$ cat config.mk
export PLATFORM = ihp-sg13g2
export DESIGN_NAME = alm_err_sweep_monitor
export DESIGN_NICKNAME = d
export VERILOG_FILES = /design/src/rtl/alm_err_sweep_monitor.sv
export SDC_FILE = /design/constraint.sdc
export NUM_CORES = 1
export LEC_CHECK = 0
export ABC_AREA = 1
export ABC_CLOCK_PERIOD_IN_PS = 4490
export BUFFER_PORTS_ARGS = -buffer_cell sg13g2_buf_2
export CELL_PAD_IN_SITES_DETAIL_PLACEMENT = 0
export CELL_PAD_IN_SITES_GLOBAL_PLACEMENT = 1
export CORE_ASPECT_RATIO = 0.8
export CORE_UTILIZATION = 42
export DETAILED_ROUTE_END_ITERATION = 10
export PLACE_DENSITY_LB_ADDON = 0.12
export SYNTH_ARGS = -nofsm -noshare
export SYNTH_HDL_FRONTEND = slang
export SYNTH_SLANG_ARGS = --single-unit
$ cat constraint.sdc
create_clock -name i_clk -period 4.49 [get_ports i_clk]
set_input_delay 0.898 -clock i_clk [delete_from_list [all_inputs] [get_ports i_clk]]
set_output_delay 0.898 -clock i_clk [all_outputs]
set_load 0.01 [all_outputs]
$ cat src/rtl/alm_err_sweep_monitor.sv
// -----------------------------------------------------------------------------
// alm_err_sweep_monitor
//
// Purpose
//   On-chip error characterisation for an approximate multiplier. The block
//   drives every DWIDTH x DWIDTH operand pair into a multiplier under test, A as
//   the outer loop. It captures the product DUT_LAT cycles later and compares it
//   with the exact product computed here. It accumulates error-distance
//   statistics so the host can derive NMED:
//     NMED = o_err_sum / (2^(2*DWIDTH) * (2^DWIDTH-1)^2)
//
// Parameters
//   DWIDTH     operand width; one sweep issues N = 2^(2*DWIDTH) pairs
//   DUT_LAT    cycles from an o_a/o_b change to the matching i_z (0..7)
//   ACC_WIDTH  width of the saturating error-sum accumulator
//
// Ports
//   i_clk      clock, rising edge
//   i_rst_n    asynchronous active-low reset
//   i_start    start request, only honoured while idle
//   o_busy     high while pairs are issued or in flight
//   o_done     one-cycle pulse; statistics are final while it is high
//   o_a, o_b   operands presented to the multiplier under test
//   i_z        product from the multiplier under test
//   o_err_sum  saturating sum of |exact - i_z|
//   o_err_max  largest single |exact - i_z|
//   o_err_cnt  number of pairs with i_z != exact
//   o_worst_a  A operand of the first pair that reached o_err_max
//   o_worst_b  B operand of the first pair that reached o_err_max
// -----------------------------------------------------------------------------
module alm_err_sweep_monitor #(
  parameter int DWIDTH    = 8,
  parameter int DUT_LAT   = 0,
  parameter int ACC_WIDTH = 32
) (
  input  logic                  i_clk,
  input  logic                  i_rst_n,
  input  logic                  i_start,
  output logic                  o_busy,
  output logic                  o_done,
  output logic [DWIDTH-1:0]     o_a,
  output logic [DWIDTH-1:0]     o_b,
  input  logic [2*DWIDTH-1:0]   i_z,
  output logic [ACC_WIDTH-1:0]  o_err_sum,
  output logic [2*DWIDTH-1:0]   o_err_max,
  output logic [2*DWIDTH:0]     o_err_cnt,
  output logic [DWIDTH-1:0]     o_worst_a,
  output logic [DWIDTH-1:0]     o_worst_b
);

  localparam int PW = 2 * DWIDTH;
  // Sum width wide enough that a single addition can never wrap before the
  // clamp decision, even if ACC_WIDTH is narrower than one error value.
  localparam int SW = ((ACC_WIDTH > PW) ? ACC_WIDTH : PW) + 1;

  localparam logic [1:0] ST_IDLE  = 2'd0;
  localparam logic [1:0] ST_SWEEP = 2'd1;
  localparam logic [1:0] ST_DRAIN = 2'd2;
  localparam logic [1:0] ST_DONE  = 2'd3;

  // Last drain cycle index; unused when DUT_LAT is 0 because DRAIN is skipped.
  localparam logic [2:0] DRAIN_LAST = 3'((DUT_LAT > 0) ? DUT_LAT - 1 : 0);

  logic [1:0]    state;
  logic [PW-1:0] cnt;        // pair index; its halves are the operands
  logic [2:0]    drain_cnt;

  logic          start_ok;
  logic          issue_vld;
  logic          last_pair;

  // Capture side: the pair whose product is on i_z in this cycle.
  logic          cap_vld;
  logic [PW-1:0] cap_exact;
  logic [DWIDTH-1:0] cap_a;
  logic [DWIDTH-1:0] cap_b;

  logic [PW-1:0] exact_now;
  logic [PW-1:0] err;
  logic [SW-1:0] sum_ext;
  logic [ACC_WIDTH-1:0] sum_next;

  // The operands are the counter itself, so they hold all-ones through DRAIN
  // and DONE and read 0 whenever the block is idle.
  assign o_a       = cnt[PW-1:DWIDTH];
  assign o_b       = cnt[DWIDTH-1:0];
  assign o_busy    = (state == ST_SWEEP) || (state == ST_DRAIN);
  assign o_done    = (state == ST_DONE);

  assign start_ok  = (state == ST_IDLE) && i_start;
  assign issue_vld = (state == ST_SWEEP);
  assign last_pair = &cnt;
  assign exact_now = PW'(o_a) * PW'(o_b);

  // ---------------------------------------------------------------------------
  // Sequencer
  // ---------------------------------------------------------------------------
  // NOTE: state registers use non-blocking assignments so every always_ff
  // samples the pre-edge values of its neighbours regardless of block order.
  always_ff @(posedge i_clk or negedge i_rst_n) begin
    if (!i_rst_n) begin
      state     <= ST_IDLE;
      cnt       <= '0;
      drain_cnt <= '0;
    end else begin
      case (state)
        ST_IDLE: begin
          if (i_start) begin
            state <= ST_SWEEP;
            cnt   <= '0;
          end
        end
        ST_SWEEP: begin
          if (last_pair) begin
            // A combinational multiplier has nothing in flight, so there is
            // no drain phase.
            state     <= (DUT_LAT == 0) ? ST_DONE : ST_DRAIN;
            drain_cnt <= '0;
          end else begin
            cnt <= cnt + PW'(1);
          end
        end
        ST_DRAIN: begin
          if (drain_cnt == DRAIN_LAST) begin
            state <= ST_DONE;
          end else begin
            drain_cnt <= drain_cnt + 3'd1;
          end
        end
        default: begin
          state <= ST_IDLE;
          cnt   <= '0;
        end
      endcase
    end
  end

  // ---------------------------------------------------------------------------
  // Valid / exact-product shift line aligning reference with i_z
  // ---------------------------------------------------------------------------
  generate
    if (DUT_LAT == 0) begin : g_no_pipe
      assign cap_vld   = issue_vld;
      assign cap_exact = exact_now;
      assign cap_a     = o_a;
      assign cap_b     = o_b;
    end else begin : g_pipe
      logic              pipe_vld   [DUT_LAT];
      logic [PW-1:0]     pipe_exact [DUT_LAT];
      logic [DWIDTH-1:0] pipe_a     [DUT_LAT];
      logic [DWIDTH-1:0] pipe_b     [DUT_LAT];

      // NOTE: this small array is reset on purpose so a reset mid-sweep
      // cannot leave stale valid entries that would be captured later; large
      // data memories would normally be left unreset and qualified instead.
      always_ff @(posedge i_clk or negedge i_rst_n) begin
        if (!i_rst_n) begin
          for (int i = 0; i < DUT_LAT; i++) begin
            pipe_vld[i]   <= 1'b0;
            pipe_exact[i] <= '0;
            pipe_a[i]     <= '0;
            pipe_b[i]     <= '0;
          end
        end else begin
          pipe_vld[0]   <= issue_vld;
          pipe_exact[0] <= exact_now;
          pipe_a[0]     <= o_a;
          pipe_b[0]     <= o_b;
          for (int i = 1; i < DUT_LAT; i++) begin
            pipe_vld[i]   <= pipe_vld[i-1];
            pipe_exact[i] <= pipe_exact[i-1];
            pipe_a[i]     <= pipe_a[i-1];
            pipe_b[i]     <= pipe_b[i-1];
          end
        end
      end

      assign cap_vld   = pipe_vld[DUT_LAT-1];
      assign cap_exact = pipe_exact[DUT_LAT-1];
      assign cap_a     = pipe_a[DUT_LAT-1];
      assign cap_b     = pipe_b[DUT_LAT-1];
    end
  endgenerate

  // ---------------------------------------------------------------------------
  // Error distance and saturating sum
  // ---------------------------------------------------------------------------
  // NOTE: every signal written here gets a value before any branch, so no
  // path can leave one unassigned and infer a latch.
  always_comb begin
    err     = '0;
    sum_ext = '0;
    if (cap_exact >= i_z) begin
      err = cap_exact - i_z;
    end else begin
      err = i_z - cap_exact;
    end
    sum_ext  = SW'(o_err_sum) + SW'(err);
    sum_next = (|sum_ext[SW-1:ACC_WIDTH]) ? '1 : sum_ext[ACC_WIDTH-1:0];
  end

  // ---------------------------------------------------------------------------
  // Statistics
  // ---------------------------------------------------------------------------
  always_ff @(posedge i_clk or negedge i_rst_n) begin
    if (!i_rst_n) begin
      o_err_sum <= '0;
      o_err_max <= '0;
      o_err_cnt <= '0;
      o_worst_a <= '0;
      o_worst_b <= '0;
    end else if (start_ok) begin
      o_err_sum <= '0;
      o_err_max <= '0;
      o_err_cnt <= '0;
      o_worst_a <= '0;
      o_worst_b <= '0;
    end else if (cap_vld) begin
      o_err_sum <= sum_next;
      if (err != '0) begin
        o_err_cnt <= o_err_cnt + (PW+1)'(1);
      end
      // Strict comparison: on a tie the earlier pair stays the worst case.
      if (err > o_err_max) begin
        o_err_max <= err;
        o_worst_a <= cap_a;
        o_worst_b <= cap_b;
      end
    end
  end

endmodule

==> results of run 1 <==
[timing repair]
item / CTS / global route
endpoints found under the setup margin: 64 / 68
gates resized for setup: 62 / 44
pin swaps: 37 / 48
setup buffers: 85 / 42
[report_power, final]
| part | switching, mW | total, mW | internal (mW) |
|---|---|---|---|
| sequential | 0.195 | 1.84 | 1.64 |
| combinational | 1.11 | 2.17 | 1.06 |
| clock | 0.297 | 0.848 | 0.551 |
| total | 1.60 | 4.86 | 3.26 |
[final timing paths]
path | from | cells after the start | slack (ns) | end
min | o_worst_b[7] | 2 | 0.29 | o_worst_b[7]
max | cnt[3] | 61 | -0.55 | o_err_sum[2]
min in group asynchronous | i_rst_n | 1 | 0.85 | o_err_cnt[6]
max in group asynchronous | i_rst_n | 4 | 2.82 | o_err_max[10]
max reg2reg | cnt[3] | 61 | -0.55 | o_err_sum[2]
min reg2reg | o_worst_b[7] | 2 | 0.29 | o_worst_b[7]
[placed cells by master, fill, tap and decap left out]
master and count:
sg13g2_dfrbpq_2 10, sg13g2_buf_16 18, sg13g2_nor3_2 3, sg13g2_nand2_2 181
sg13g2_nor2_1 144, sg13g2_or4_1 1, sg13g2_nor2b_2 3, sg13g2_and2_1 13
sg13g2_xnor2_1 68, sg13g2_a221oi_1 2, sg13g2_a22oi_1 11, sg13g2_a21oi_2 9
sg13g2_nand2_1 265, sg13g2_dfrbpq_1 92, sg13g2_a21o_1 9, sg13g2_a21oi_1 60
sg13g2_nand2b_1 32, sg13g2_o21ai_1 75, sg13g2_nand2b_2 4, sg13g2_nor4_1 3
sg13g2_buf_1 477, sg13g2_buf_8 24, sg13g2_buf_4 7, sg13g2_nor4_2 3
sg13g2_inv_4 4, sg13g2_or2_1 8, sg13g2_nor2_2 19, sg13g2_inv_1 202
sg13g2_nand3b_1 4, sg13g2_buf_2 146, sg13g2_and3_1 2, sg13g2_nor2b_1 25
sg13g2_xor2_1 42, sg13g2_nand3_1 93, sg13g2_nand4_1 14, sg13g2_nor3_1 40
sg13g2_inv_2 20
[stage by stage]
stage | std cells | total power, mW | setup TNS (ns) | util, % | worst slack (ns)
4_1_cts | 2097 | 4.78 | -23.83 | 55.1 | -0.409
2_1_floorplan | 1498 | 2.93 | -1.38 | - | -0.0707
6_report | 2133 | 4.86 | -29.24 | 56.3 | -0.553
3_5_place_dp | 1984 | 3.67 | -40.04 | 50.8 | -0.787
5_1_grt | 2133 | 5.18 | -65.26 | 56.3 | -1.07
3_3_place_gp | 1984 | 3.65 | -32.04 | 50.8 | -0.692
[logic make-up (layout without fill, tap and decap cells)]
| logic type | Yosys count | count (layout) |
|---|---|---|
| AOI/OAI and AO/OA | 166 | 166 |
| buffers and inverters | 263 | 898 |
| xor gates and xnor gates | 110 | 110 |
| DFF | 102 | 102 |
| and+or+nand+nor | 857 | 857 |
[sequential cells by signal (all words and copies together) (netlist names)]
signal     cells
o_err_sum     32
o_err_cnt     17
cnt           16
o_err_max     16
o_worst_a      8
o_worst_b      8
drain_cnt      3
state          2
[metal layers]
layer,wire (um),vias up
Metal5,0,-
Metal3,20800,118
Metal4,644,0
Metal1,-,6007
Metal2,20700,4656
[worst min-delay path: stages (launching register included)]
cell             delay (ns)
sg13g2_dfrbpq_1        0.18
sg13g2_nand2_2         0.03
sg13g2_o21ai_1         0.04
[area by class of cell]
cell class / count / area (um2)
clock inverters: 10 / 54.4
multi-input cells: 1133 / 10800
flip-flops and latches: 102 / 5020
fillers: 2560 / 18100
inverters: 216 / 1230
clock buffers: 21 / 778
repair buffers: 651 / 5490
==> impl_summary.log, run 1 <==
[metrics] worst hold slack across all endpoints: 0.291 ns
[metrics] average footprint of a synthesized cell: 11.8 um2
[metrics] primary flip-flop cell chosen by synthesis mapping: sg13g2_dfrbpq_1
[metrics] sum of overflow across all layers after global routing: 0
[metrics] max-slew violation count: 0
[metrics] placed standard-cell area: 21100 um2
[metrics] clock tree from TritonCTS: built
[metrics] Die Ht: 218 um
[metrics] leading post-synthesis cells by cell area: sg13g2_dfrbpq_1, sg13g2_nand2_1, sg13g2_nand2_2
[metrics] Port Buf Inserts: 117
[metrics] final-report setup violation count: 64
[metrics] leading post-synthesis cells by instance count: sg13g2_nand2_1, sg13g2_inv_1, sg13g2_nor2_1
[metrics] wire length of the first global-routing pass: 66500 um
[metrics] Mapped Cells: 1498
[metrics] post-detailed-route wirelength per cell: 19.8 um
[metrics] first-pass detailed-route iteration total: 4
[metrics] drt drc: 0
[metrics] post-detailed-route count of antenna-violating nets: 0
[metrics] global-route track usage on Metal2: 20.8%
[metrics] total of warnings raised by yosys: 1
[metrics] H-tree level count: 4
[metrics] Crit. End Element: flip-flop
[metrics] most frequent cell after synthesis: sg13g2_nand2_1
[metrics] antenna violations before repair: 0
[metrics] clock root buffer: sg13g2_buf_8
[metrics] maximum fanout count along the critical path: 6
[metrics] power density over cell area: 208 nW/um2
[metrics] number of violations of the max-capacitance limit: 0
[metrics] synth unique cells: 37
[metrics] vias per inst: 5.05
[metrics] slowest library cell on the worst path: sg13g2_dfrbpq_2
[metrics] relative area change from synthesis to final layout: 32.3%
[metrics] clock insertion delay at the later pin of the skew report: 0.31 ns
[metrics] worst path required time: 4.67 ns
[metrics] startpoint type of the worst setup path: flip-flop
[metrics] pins over their fanout limit: 1
[metrics] Metal3 Resource Use GR: 17.7%
[metrics] min cycle time layout: 5.04 ns
[metrics] grt Metal4 use: 0%
[metrics] number of tapcells: 0
[metrics] clock transition at the registers of the reported paths: 0.03 ns
[metrics] Most Crowded Layer GR: Metal2
[metrics] Slew @ Worst Pin: 0.411 ns
[metrics] portion of netlist area occupied by mux cells: 0%
[metrics] placed wire-length estimate after detailed placement: 34200 um
[metrics] share of layout cells above drive strength 1: 21.1%
[metrics] clock tree skew after final layout: 0.0148 ns
[metrics] width of the chip: 264 um
[metrics] Die Outline Area: 57600 um2
[metrics] min setup slack post-route: -0.553 ns
[metrics] Clock Path Buffers: 2
[metrics] dominant cell type by count on the critical path: sg13g2_buf_1
[metrics] worst slew slack as a fraction of its limit: 83.6%
[metrics] initial standard-cell utilization of the core: 42.5%
[metrics] last weighted congestion value of the routability-driven placer: 0.525
[metrics] Crit Path Class: flip-flop to flip-flop
[metrics] critical path arrival: 5.23 ns
[metrics] number of cell rows: 48
[metrics] LEAKAGE: 1240 nW
[metrics] worst path bufs/invs: 33
[metrics] share of the clock period used by the worst path: 112%
[metrics] overall via count from detail_route: 10800
[metrics] maximum VDD drop: 14.9 mV
[metrics] initial detailed-routing violation count: 425
[metrics] largest area contributor in the synthesized netlist: sg13g2_dfrbpq_1
[metrics] proportion of netlist area held by the largest area contributor: 28.3%
[metrics] XOR/XNOR share of the synthesized area: 9.05%
[metrics] combined area of all synthesized cells: 17600 um2
[metrics] number of clock sinks: 102
[metrics] number of clock buffers inserted by TritonCTS: 17
[metrics] RSZ-0062 raised after global routing: yes
[metrics] critical path's largest stage delay: 0.23 ns
[metrics] violations in the final reports: fanout limit, setup timing
[metrics] Core Area: 41500 um2
[metrics] final number of hold-violating endpoints: 0
[metrics] pin count of the biggest net entering global routing: 17
[metrics] post-synthesis register bit count: 102
[metrics] share of synthesized cell area in and, or, nand and nor gates: 41.6%
[metrics] number of global-route vias before repair: 11200
[metrics] total nets after synthesis: 1517
[metrics] Compound-Gate Fraction of Synth Area: 9.02%
[metrics] # nets final: 2140
[metrics] type of the worst min-delay path: flip-flop to flip-flop
[metrics] run status: complete, but fails checks
[metrics] crit-path leading delay family: buffers and inverters
[metrics] Total GRT Usage: 9.56%
[metrics] Top Ports: 118
[metrics] number of buffers inserted for hold repair after clock tree synthesis: 0
[metrics] maximum clock frequency: 198 MHz
[metrics] total wirelength of the detailed-routed design: 42100 um
[metrics] # diodes: 0
[metrics] combinational family with the most area after synthesis: simple AND/OR/NAND/NOR gates
[metrics] sequential-to-total area share from yosys stat: 28.3%
[metrics] final design area excluding fillers: 23300 um2
Note: power is estimated with default switching activity, not from simulation.
==> inputs of run 2 (changes only) <==
--- a/config.mk
+++ b/config.mk
@@ -5,13 +5,14 @@
 export SDC_FILE = /design/constraint.sdc
 export NUM_CORES = 1
 export LEC_CHECK = 0
-export ABC_AREA = 1
+export ABC_AREA = 0
 export ABC_CLOCK_PERIOD_IN_PS = 4490
 export BUFFER_PORTS_ARGS = -buffer_cell sg13g2_buf_2
+export CAP_MARGIN = 15
 export CELL_PAD_IN_SITES_DETAIL_PLACEMENT = 0
 export CELL_PAD_IN_SITES_GLOBAL_PLACEMENT = 1
 export CORE_ASPECT_RATIO = 0.8
-export CORE_UTILIZATION = 42
+export CORE_UTILIZATION = 43
 export DETAILED_ROUTE_END_ITERATION = 10
 export PLACE_DENSITY_LB_ADDON = 0.12
 export SYNTH_ARGS = -nofsm -noshare
==> impl_summary.log, run 2 <==
[metrics] Clock Path Buffers: 2
[metrics] Total GRT Usage: 10.5%
[metrics] number of clock buffers inserted by TritonCTS: 17
[metrics] Die Ht: 228 um
[metrics] critical path's largest stage delay: 0.26 ns
[metrics] type of the worst min-delay path: flip-flop to flip-flop
[metrics] number of tapcells: 0
[metrics] overall via count from detail_route: 12700
[metrics] Die Outline Area: 63100 um2
[metrics] maximum VDD drop: 7.57 mV
[metrics] drt drc: 0
[metrics] clock root buffer: sg13g2_buf_8
[metrics] relative area change from synthesis to final layout: 28.3%
[metrics] number of buffers inserted for hold repair after clock tree synthesis: 0
[metrics] run status: complete, but fails checks
[metrics] Crit Path Class: flip-flop to flip-flop
[metrics] vias per inst: 5.68
[metrics] Power, Total: 3.94 mW
[metrics] startpoint type of the worst setup path: flip-flop
[metrics] initial detailed-routing violation count: 623
[metrics] H-tree level count: 4
[metrics] Slew @ Worst Pin: 0.391 ns
[metrics] post-detailed-route wirelength per cell: 22.9 um
[metrics] sum of overflow across all layers after global routing: 0
[metrics] # nets final: 2238
[metrics] synth unique cells: 36
[metrics] Filler cells: 2727
[metrics] register with the most flip-flops: o_err_sum
[metrics] flip-flop count of the largest register after layout: 32
[metrics] placed wire-length estimate after detailed placement: 40500 um
[metrics] slowest library cell on the worst path: sg13g2_a221oi_1
[metrics] primary flip-flop cell chosen by synthesis mapping: sg13g2_dfrbpq_1
[metrics] clock tree skew after final layout: 0.0113 ns
[metrics] final design area excluding fillers: 25700 um2
[metrics] antenna violations before repair: 0
[metrics] last weighted congestion value of the routability-driven placer: 0.496
[metrics] max-slew violation count: 0
[metrics] largest area contributor in the synthesized netlist: sg13g2_dfrbpq_1
[metrics] power density over cell area: 153 nW/um2
[metrics] RSZ-0062 raised after global routing: yes
[metrics] crit-path leading delay family: simple AND/OR/NAND/NOR gates
[metrics] min cycle time layout: 5.54 ns
[metrics] number of global-route vias before repair: 12900
[metrics] share of layout cells above drive strength 1: 14.2%
[metrics] clock transition at the registers of the reported paths: 0.03 ns
[metrics] average footprint of a synthesized cell: 12.3 um2
[metrics] placed cell count: 2087
[metrics] number of clock sinks: 102
[metrics] placed standard-cell area: 23500 um2
[metrics] Post-Layout Cell Count: 2232
[metrics] number of cell rows: 50
[metrics] reg-to-reg startpoint: cnt[7]
[metrics] leading post-synthesis cells by cell area: sg13g2_dfrbpq_1, sg13g2_xnor2_1, sg13g2_o21ai_1
[metrics] worst setup path start: cnt[7]
[metrics] proportion of netlist area held by the largest area contributor: 24.9%
[metrics] final-report setup violation count: 64
[metrics] Crit. End Element: flip-flop
[metrics] wire length of the first global-routing pass: 79900 um
[metrics] violations in the final reports: fanout limit, setup timing
[metrics] width of the chip: 276 um
[metrics] worst slew slack as a fraction of its limit: 84.4%
[metrics] first-pass detailed-route iteration total: 5
[metrics] LEAKAGE: 1370 nW
[metrics] Core Area: 45500 um2
[metrics] Top Ports: 118
[metrics] worst path bufs/invs: 14
[metrics] total of warnings raised by yosys: 1
[metrics] Port Buf Inserts: 117
[metrics] pin count of the biggest net entering global routing: 17
[metrics] Mapped Cells: 1634
[metrics] post-synthesis register bit count: 102
[metrics] commonest cells after routing, fill and taps aside: sg13g2_buf_1, sg13g2_buf_2, sg13g2_nand2_1, sg13g2_o21ai_1, sg13g2_xnor2_1
[metrics] post-detailed-route count of antenna-violating nets: 0
[metrics] worst hold slack across all endpoints: 0.286 ns
[metrics] clock tree from TritonCTS: built
[metrics] # diodes: 0
[metrics] min setup slack post-route: -1.05 ns
[metrics] critical path arrival: 5.72 ns
[metrics] R2R Setup Slk: -1.05 ns
[metrics] sequential-to-total area share from yosys stat: 24.9%
[metrics] total wirelength of the detailed-routed design: 51200 um
[metrics] number of violations of the max-capacitance limit: 0
[metrics] maximum clock frequency: 181 MHz
[metrics] most common cell after layout, fill and taps aside: sg13g2_buf_1
[metrics] leading post-synthesis cells by instance count: sg13g2_nand2_1, sg13g2_o21ai_1, sg13g2_nor2_1
[metrics] maximum fanout count along the critical path: 7
[metrics] registers with the most flip-flops: o_err_sum x32, o_err_cnt x17
[metrics] combined area of all synthesized cells: 20000 um2
[metrics] share of the clock period used by the worst path: 123%
[metrics] final number of hold-violating endpoints: 0
[metrics] critical hold path startpoint: o_worst_a[6]
[metrics] total nets after synthesis: 1653
[metrics] clock insertion delay at the later pin of the skew report: 0.31 ns
[metrics] initial standard-cell utilization of the core: 44.0%
[metrics] most frequent cell after synthesis: sg13g2_nand2_1
[metrics] dominant cell type by count on the critical path: sg13g2_buf_1
[metrics] worst path required time: 4.67 ns
[metrics] Setup TNS: -50.39 ns
[metrics] pins over their fanout limit: 1
-- run 2: cell count changes in the layout (fill, tap and decap cells not counted), moves of 20 or more --
cell / previous run / this run
sg13g2_nand2_2: 181 / 13
sg13g2_inv_1: 202 / 99
sg13g2_nand2_1: 265 / 174
sg13g2_o21ai_1: 75 / 153
sg13g2_xnor2_1: 68 / 128
sg13g2_a21oi_1: 60 / 111
sg13g2_buf_1: 477 / 526
sg13g2_buf_2: 146 / 191
sg13g2_and2_1: 13 / 50
sg13g2_or2_1: 8 / 37
sg13g2_mux2_1: 0 / 27
sg13g2_a21o_1: 9 / 30
sg13g2_a221oi_1: 2 / 23
sg13g2_xor2_1: 42 / 62
-- run 2: report_power, final --
group / internal, mW / switching, mW
Sequential: 1.53 / 0.167
Clock: 0.553 / 0.295
Combinational: 0.698 / 0.695
-- run 2: through the flow --
step	utilization, %	setup WS [ns]
floorplan	-	-0.593
global placement	51.7	-0.817
detailed placement	51.7	-1.01
CTS	55.4	-0.896
global route	56.5	-1.54
finish	56.5	-1.05
-- run 2: layout make-up --
| type | instances | area, um2 | share of cell area [%] |
|---|---|---|---|
| Clock inverter | 10 | 54.4 | 0.212 |
| Inverter | 92 | 510 | 1.98 |
| Clock buffer | 22 | 786 | 3.05 |
| Multi-Input combinational cell | 1249 | 12800 | 49.8 |
| Sequential cell | 102 | 5020 | 19.5 |
| Timing Repair Buffer | 757 | 6550 | 25.5 |
-- run 2: cell families (layout without fill, tap and decap cells) --
family | after synthesis | in the layout | share of synthesized area, %
buf+inv | 283 | 881 | 12.2
xor+xnor | 190 | 190 | 13.8
flops | 102 | 102 | 24.9
simple gates | 677 | 677 | 29.1
compound gates | 355 | 355 | 17.5
mux | 27 | 27 | 2.44
-- run 2: worst paths after layout --
path	end	depth (start not counted)
min reg2reg	o_worst_a[6]	2
max	o_err_sum[25]	43
min	o_worst_a[6]	2
max reg2reg	o_err_sum[25]	43
min in group asynchronous	o_err_sum[4]	1
max in group asynchronous	o_err_cnt[0]	4
-- run 2: per-layer routing --
metal | GRT usage [%] | part of all wire, % | wire (um)
Metal2 | 23.6 | 49 | 25100
Metal3 | 18.7 | 48 | 24600
Metal4 | 0.0695 | 2.6 | 1350
Metal5 | 0 | 0.11 | 54
-- run 2: what timing repair did --
item	4_1_cts	5_1_grt
pin swaps	41	75
endpoints found under the setup margin	64	68
setup buffers	81	43
gates resized for setup	46	37
-- run 2: worst register-to-register path: cells and delay by family, from the launching register on --
kind | cells | stage delay, ns
flops | 1 | 0.24
xor+xnor | 2 | 0.36
simple gates | 15 | 1.92
compound gates | 9 | 1.23
mux | 3 | 0.36
buf+inv | 14 | 1.30
==> inputs of run 3 (changes only) <==
--- a/config.mk
+++ b/config.mk
@@ -14,7 +14,7 @@
 export CORE_ASPECT_RATIO = 0.8
 export CORE_UTILIZATION = 43
 export DETAILED_ROUTE_END_ITERATION = 10
-export PLACE_DENSITY_LB_ADDON = 0.12
+export PLACE_DENSITY_LB_ADDON = 0.1
 export SYNTH_ARGS = -nofsm -noshare
 export SYNTH_HDL_FRONTEND = slang
 export SYNTH_SLANG_ARGS = --single-unit
==> impl_summary.log, run 3 (synthesis gave the netlist of run 2 again) <==
[metrics] number of cell rows: 50
[metrics] placed standard-cell area: 23600 um2
[metrics] clock root buffer: sg13g2_buf_8
[metrics] antenna violations before repair: 0
[metrics] share of layout cells above drive strength 1: 14.6%
[metrics] sum of overflow across all layers after global routing: 0
[metrics] Filler cells: 2735
[metrics] Core Area: 45500 um2
[metrics] overall via count from detail_route: 12600
[metrics] slowest library cell on the worst path: sg13g2_xor2_1
[metrics] clock tree from TritonCTS: built
[metrics] # diodes: 0
[metrics] wire length of the first global-routing pass: 79600 um
[metrics] initial standard-cell utilization of the core: 44.0%
[metrics] final number of hold-violating endpoints: 0
[metrics] flip-flop count of the largest register after layout: 32
[metrics] commonest cells after routing, fill and taps aside: sg13g2_buf_1, sg13g2_buf_2, sg13g2_nand2_1, sg13g2_o21ai_1, sg13g2_xnor2_1
[metrics] H-tree level count: 4
[metrics] LEAKAGE: 1360 nW
[metrics] relative area change from synthesis to final layout: 28.7%
[metrics] Post-Layout Cell Count: 2246
[metrics] maximum fanout count along the critical path: 8
[metrics] number of clock buffers inserted by TritonCTS: 17
[metrics] min setup slack post-route: -1.15 ns
[metrics] Slew @ Worst Pin: 0.452 ns
[metrics] worst slew slack as a fraction of its limit: 82.0%
[metrics] dominant cell type by count on the critical path: sg13g2_o21ai_1
[metrics] share of the clock period used by the worst path: 126%
[metrics] register with the most flip-flops: o_err_sum
[metrics] maximum VDD drop: 5.82 mV
[metrics] clock transition at the registers of the reported paths: 0.03 ns
[metrics] Port Buf Inserts: 117
[metrics] area of the multi-input gates: 12900 um2
[metrics] post-layout util: 56.6%
[metrics] final design area excluding fillers: 25800 um2
[metrics] worst path required time: 4.67 ns
[metrics] drt drc: 0
[metrics] pin count of the biggest net entering global routing: 17
[metrics] Crit Path Class: flip-flop to flip-flop
[metrics] number of tapcells: 0
[metrics] vias per inst: 5.59
[metrics] number of global-route vias before repair: 12900
[metrics] pins over their fanout limit: 1
[metrics] power density over cell area: 153 nW/um2
[metrics] max-slew violation count: 0
[metrics] initial detailed-routing violation count: 571
[metrics] startpoint type of the worst setup path: flip-flop
[metrics] Die Outline Area: 63100 um2
[metrics] Sequential Area: 5020 um2
[metrics] most common cell after layout, fill and taps aside: sg13g2_buf_1
[metrics] width of the chip: 276 um
[metrics] last weighted congestion value of the routability-driven placer: 0.500
[metrics] registers with the most flip-flops: o_err_sum x32, o_err_cnt x17
[metrics] Crit. End Element: flip-flop
[metrics] Total GRT Usage: 10.5%
[metrics] maximum clock frequency: 177 MHz
[metrics] first-pass detailed-route iteration total: 5
[metrics] Clock Path Buffers: 2
[metrics] clock insertion delay at the later pin of the skew report: 0.31 ns
[metrics] number of clock sinks: 102
[metrics] placed wire-length estimate after detailed placement: 41000 um
[metrics] # nets final: 2253
[metrics] Setup TNS: -63.04 ns
[metrics] setup slack after placement: -1.13 ns
[metrics] post-detailed-route count of antenna-violating nets: 0
[metrics] Top Ports: 118
[metrics] post-detailed-route wirelength per cell: 22.6 um
[metrics] Die Ht: 228 um
[metrics] critical path's largest stage delay: 0.26 ns
[metrics] number of violations of the max-capacitance limit: 0
[metrics] clock tree skew after final layout: 0.0143 ns
[metrics] RSZ-0062 raised after global routing: yes
[metrics] number of buffers inserted for hold repair after clock tree synthesis: 0
[metrics] total wirelength of the detailed-routed design: 50800 um
[metrics] critical path arrival: 5.82 ns
[metrics] placed cell count: 2111
[metrics] final-report setup violation count: 64
[metrics] violations in the final reports: fanout limit, setup timing
[metrics] run status: complete, but fails checks
[metrics] min cycle time layout: 5.64 ns
[metrics] type of the worst min-delay path: flip-flop to flip-flop
[run 3: through the flow]
step / power (mW) / hold slack, ns
3_3_place_gp: 2.93 / 0.276
2_1_floorplan: 2.51 / 0.291
3_5_place_dp: 2.95 / 0.280
4_1_cts: 3.93 / 0.289
6_report: 3.94 / 0.284
5_1_grt: 4.15 / 0.300
[run 3: per-layer routing]
metal	track usage, %	vias to the layer above	wire (um)
Metal3	19.0	190	25100
Metal1	-	6712	-
Metal4	0.104	2	890
Metal2	23.2	5662	24800
Metal5	0	-	9
[run 3: final timing paths]
path,to,slack (ns),cells after the start,from
hold reg to reg,o_worst_a[3],0.28,2,o_worst_a[3]
setup reg to reg,o_err_sum[25],-1.15,39,cnt[7]
min in group asynchronous,o_err_sum[13],0.85,1,i_rst_n
setup / recovery,o_err_sum[25],-1.15,39,cnt[7]
max in group asynchronous,o_err_cnt[16],2.67,5,i_rst_n
hold / removal,o_worst_a[3],0.28,2,o_worst_a[3]
[run 3: report_power, final]
| part | total, mW | internal, mW | switching [mW] |
|---|---|---|---|
| Sequential | 1.70 | 1.53 | 0.174 |
| Clock | 0.843 | 0.550 | 0.292 |
| Combinational | 1.40 | 0.703 | 0.693 |
[run 3: critical path, delay by kind of cell, from the launching register on]
kind,cells,cell delay [ns]
AOI/OAI and AO/OA,12,1.64
muxes,1,0.17
buffers and inverters,8,0.87
DFF,1,0.21
xor gates and xnor gates,4,0.75
and+or+nand+nor,14,1.89
[run 3: what timing repair did]
action,4_1_cts,5_1_grt
gates resized for setup,71,37
endpoints found under the setup margin,64,70
setup buffers,117,23
pin swaps,76,51
gates cloned,0,0
[run 3: area by class of cell]
| class | instances | area share, % |
|---|---|---|
| Timing Repair Buffer | 772 | 25.3 |
| Clock inverter | 10 | 0.211 |
| Inverter | 92 | 1.99 |
| Clock buffer | 21 | 3.02 |
| Sequential cell | 102 | 19.4 |
| Multi-Input combinational cell | 1249 | 50.1 |
